[config.mk]
export PLATFORM = ihp-sg13g2
export DESIGN_NAME = register_rst_sync_flat
export DESIGN_NICKNAME = d
export VERILOG_FILES = /design/src/rtl/register_rst_sync_pkg.sv /design/src/rtl/register_rst_sync_if.sv /design/src/rtl/register_rst_sync.sv /design/src/flat_wrapper.sv
export SDC_FILE = /design/constraint.sdc
export NUM_CORES = 1
export LEC_CHECK = 0
export BUFFER_PORTS_ARGS = -buffer_cell sg13g2_buf_2
export CORE_AREA = 20 20 83 86
export CTS_CLUSTER_SIZE = 5
export DETAILED_ROUTE_END_ITERATION = 16
export DIE_AREA = 0 0 103 106
export PLACE_DENSITY_LB_ADDON = 0.3
export SYNTH_ARGS = -nofsm -noshare
export SYNTH_HDL_FRONTEND = slang
export SYNTH_SLANG_ARGS = --single-unit
[constraint.sdc]
create_clock -name clk -period 0.8 [get_ports clk]
set_input_delay 0 -clock clk [delete_from_list [all_inputs] [get_ports clk]]
set_output_delay 0 -clock clk [all_outputs]
set_load 0.05 [all_outputs]
[src/rtl/register_rst_sync_pkg.sv]
// ============================================================================
// Module   : register_rst_sync_pkg
// Purpose  : Shared constants for the enable-gated register with sync reset.
// Revision : 1.0 - initial release
// ============================================================================
`default_nettype none

package register_rst_sync_pkg;

  localparam int c_DEFAULT_WIDTH = 8;
  localparam int c_MAX_WIDTH     = 64;

endpackage : register_rst_sync_pkg

`default_nettype wire

[src/rtl/register_rst_sync_if.sv]
// ============================================================================
// Module   : register_rst_sync_if
// Purpose  : Load-enable / data / registered-output bundle for the register.
// Revision : 1.0 - initial release
// ============================================================================
`default_nettype none

interface register_rst_sync_if
  import register_rst_sync_pkg::*;
#(
  parameter int WIDTH = c_DEFAULT_WIDTH
) ();

  logic             en;
  logic [WIDTH-1:0] d;
  logic [WIDTH-1:0] q;

  modport master (
    output en,
    output d,
    input  q
  );

  modport slave (
    input  en,
    input  d,
    output q
  );

endinterface : register_rst_sync_if

`default_nettype wire

[src/rtl/register_rst_sync.sv]
// ============================================================================
// Module   : register_rst_sync
// Purpose  : Parameterised storage register, load enable, sync active-low rst.
// Revision : 1.0 - initial release
// ============================================================================
`default_nettype none

module register_rst_sync
  import register_rst_sync_pkg::*;
#(
  parameter int                     WIDTH       = c_DEFAULT_WIDTH,
  parameter logic [c_MAX_WIDTH-1:0] RESET_VALUE = '0
) (
  input  wire logic             clk,
  input  wire logic             rst,
  register_rst_sync_if.slave    bus
);

  generate
    if ((WIDTH < 1) || (WIDTH > c_MAX_WIDTH)) begin : g_width_check
      $error("register_rst_sync: WIDTH must be in 1..64");
    end
  endgenerate

  // Oversized reset values keep only their low WIDTH bits.
  localparam logic [WIDTH-1:0] c_RESET = RESET_VALUE[WIDTH-1:0];

  logic [WIDTH-1:0] r_q;

  always_ff @(posedge clk) begin
    if (!rst) begin
      r_q <= c_RESET;
    end else if (bus.en) begin
      r_q <= bus.d;
    end
  end

  assign bus.q = r_q;

endmodule : register_rst_sync

`default_nettype wire

[src/flat_wrapper.sv]
// flat-port wrapper written by rule: the top's interface ports become plain ports
module register_rst_sync_flat import register_rst_sync_pkg::*;
#(
  parameter int                     WIDTH       = c_DEFAULT_WIDTH,
  parameter logic [c_MAX_WIDTH-1:0] RESET_VALUE = '0
)
  (clk, rst, bus_en, bus_d, bus_q);
  register_rst_sync_if #(.WIDTH(WIDTH)) bus_i ();
  input  wire logic clk;
  input  wire logic rst;
  input wire logic [$bits(bus_i.en)-1:0] bus_en;
  input wire logic [$bits(bus_i.d)-1:0] bus_d;
  output wire logic [$bits(bus_i.q)-1:0] bus_q;
  assign bus_i.en = bus_en;
  assign bus_i.d = bus_d;
  assign bus_q = bus_i.q;
  register_rst_sync #(.WIDTH(WIDTH), .RESET_VALUE(RESET_VALUE)) u_core (.clk(clk), .rst(rst), .bus(bus_i));
endmodule
# After elaboration in Yosys (flattened, before gate mapping)
# Cells that the tools add are included.
# Widths: inputs -> output; s select.
[totals] ff_bits=8 out_inout_bits=8 wordCells=1

# Longest topological paths before layout
[depth] word_depth=0 depth_mapped=3 depth_no_buf=2

# Worst setup path before layout
# No wires, ideal clock.
[synth_timing] kind="register to register" start="register u_core.bus.q[0] (netlist name)" end="register u_core.r_q[0] (netlist: u_core.bus.q[0])" arrival_ns=0.524 required_ns=0.684 setup_slack_ns=0.160 stages_incl_launch_ff=3 n_path_buf=0 period_less_slack_ns=0.640 path_cell_list="dfrbpq_1 > mux2_1 > and2_1"
[synth_rtl] item="end signal, assigned" line="register_rst_sync.sv:32" rtl="r_q <= c_RESET;"
[synth_rtl] item="end signal, assigned" line="register_rst_sync.sv:34" rtl="r_q <= bus.d;"
[synth_rtl] item="end, declared" line="register_rst_sync.sv:28" rtl="logic [WIDTH-1:0] r_q;"

# Worst setup path after layout
[layout_timing] start="register u_core.r_q[4] (netlist: u_core.bus.q[4])" end="output bus_q[4]"
[layout_rtl] item="end, declared" line="flat_wrapper.sv:13" rtl="output wire logic [$bits(bus_i.q)-1:0] bus_q;"
# No word-level cell between the ends.

==> flow_summary.json <==
{
  "dpl.hpwl_um": 1060,
  "largest_register_ffs": 8,
  "layout_commonest_cell": "buf_2",
  "coreArea_um2": 3770,
  "ff_latch_area_um2": 392,
  "max_freq_ghz": 2.04,
  "antenna_found_initial": 0,
  "num_vias": 230,
  "drv_slew": 0,
  "synth_seq_cells": 8,
  "cts_hold_buffers": 0,
  "antennaDiodeCount": 0,
  "cts-resized-gates": 0,
  "final_nets": 66,
  "cp-end-kind": "primary output",
  "root_buffer": "buf_2",
  "start_kind": "flop",
  "fin_tns_setup_ps": 0,
  "routabilityCongestion": 0.485,
  "crit_fanout": 2,
  "critPathRequiredTime_ps": 800,
  "final_cell_mix": "buf_2, mux2_1, and2_1, dfrbpq_1, tiehi",
  "fin_crit_ps": 490,
  "overflow": 0,
  "cts_tree": "done",
  "worstPathArrival_ps": 490,
  "dieArea_um2": 10900,
  "io_pins": 19,
  "tightestPinTransition_ps": 118,
  "ant_nets": 0,
  "wl_um": 1270,
  "die_w_um": 103,
  "cts_buffers": 3,
  "cp_num_buf_inv": 1,
  "cts.path.max_buffers": 2,
  "die_y_um": 106,
  "powerDensity_nw_per_um2": 976,
  "multi_input_area_um2": 218,
  "postCtsSetupBuffers": 0,
  "grt_max_degree": 9,
  "crit_type": "flop to primary output",
  "portBuffers": 18,
  "drive_above_1_share_pct": 39.6,
  "netlist_area_um2": 662,
  "hold_path_class": "input port to flop",
  "rsz0062_at_grt": "false",
  "maxCapViolations": 0,
  "dr.pass1.iters": 2,
  "yosysSeqAreaShare_pct": 59.2,
  "timing.final.setup_violations": 0,
  "row_count": 16,
  "vias_per_cell": 4.34,
  "timing.hold.ws_ps": 51.0,
  "setup_slack_ps": 310,
  "p_total_mw": 0.837,
  "status": "completed",
  "grt_pass1_wl_um": 1910,
  "slew_headroom_pct": 95.3,
  "fin_skew_ps": 0,
  "area_delta_synth_final_pct": 29.6,
  "drv_fanout": 0,
  "slowest_delay_ps": 190,
  "cts.sinks": 8,
  "wl_per_cell_um": 24.0,
  "htreeDepth": 1,
  "drt_iter0_markers": 4,
  "cp_top_family": "flip-flops",
  "synth_cells": 26,
  "hold_viol": 0,
  "fill_cells": 272,
  "tap_cells": 0,
  "peakVddDrop_mv": 4.10,
  "place_ws_ps": 281,
  "fin_crit_sh_pct": 61.2,
  "power.leakage_nw": 185,
  "synth.avg_cell_area_um2": 25.5,
  "grt_pass1_vias": 279,
  "yosys_warnings": 1,
  "clk_pin_slew_ps": 40,
  "critPathSlowestCell": "dfrbpq_1",
  "path_cells": "buf_2",
  "grt_usage_pct": 1.79,
  "start_util_pct": 17.5,
  "clk_latency_ps": 150,
  "drcViolationCount": 0,
  "synth.distinct_cells": 5
}
-- kinds of logic after synthesis --
logic type             Yosys count  share of synthesized area (%)
other                            1                           1.10
multiplexers                     8                           21.9
buffers and inverters            1                           6.85
flip-flops                       8                           59.2
AND/OR/NAND/NOR                  8                           11.0
-- report_power, final --
| group | total, mW | switching [mW] | internal (mW) |
|---|---|---|---|
| sequential | 0.571 | 0.00642 | 0.565 |
| combinational | 0.113 | 0.0624 | 0.0506 |
| clock | 0.153 | 0.0786 | 0.0739 |
-- cell type report --
class	instances	area share, %
Clock buffer	3	3.17
Multi-Input combinational cell	16	25.4
Sequential cell	8	45.7
Tie cell	8	6.77
Timing Repair Buffer	18	19.0
-- metal layers --
layer   vias to the layer above  wire length, µm  global-route usage (%)
Metal1                      138                -                       -
Metal2                       92              646                    4.23
Metal3                        0              626                    3.09
Metal4                        0                0                       0
Metal5                        -                0                       0
-- final timing paths --
| path | startpoint | endpoint | slack, ps | cells after the start |
|---|---|---|---|---|
| min | rst | u_core.bus.q[2]$_SDFFE_PN0P_ | 50 | 2 |
| min reg2reg | u_core.bus.q[5]$_SDFFE_PN0P_ | u_core.bus.q[5]$_SDFFE_PN0P_ | 390 | 2 |
| max reg2reg | u_core.bus.q[6]$_SDFFE_PN0P_ | u_core.bus.q[6]$_SDFFE_PN0P_ | 320 | 2 |
| max | u_core.bus.q[4]$_SDFFE_PN0P_ | bus_q[4] | 310 | 1 |
-- worst register-to-register path: stages, from the launching register on --
cell and delay [ps]:
dfrbpq_1 190, mux2_1 100, and2_1 80
-- synthesized netlist by cell type --
library cell / number / area, µm²
buf_16: 1 / 45.4
and2_1: 8 / 72.6
dfrbpq_1: 8 / 392
mux2_1: 8 / 145
tiehi: 1 / 7.26
-- through the flow --
step	cell area, µm²	utilization (%)	instances
final	858	22.7	53
after global placement	831	22.0	50
after floorplan	713	-	33
after global routing	858	22.7	53
after detailed placement	831	22.0	50
after CTS	858	22.7	53
Power figures use the tool's default switching activity.
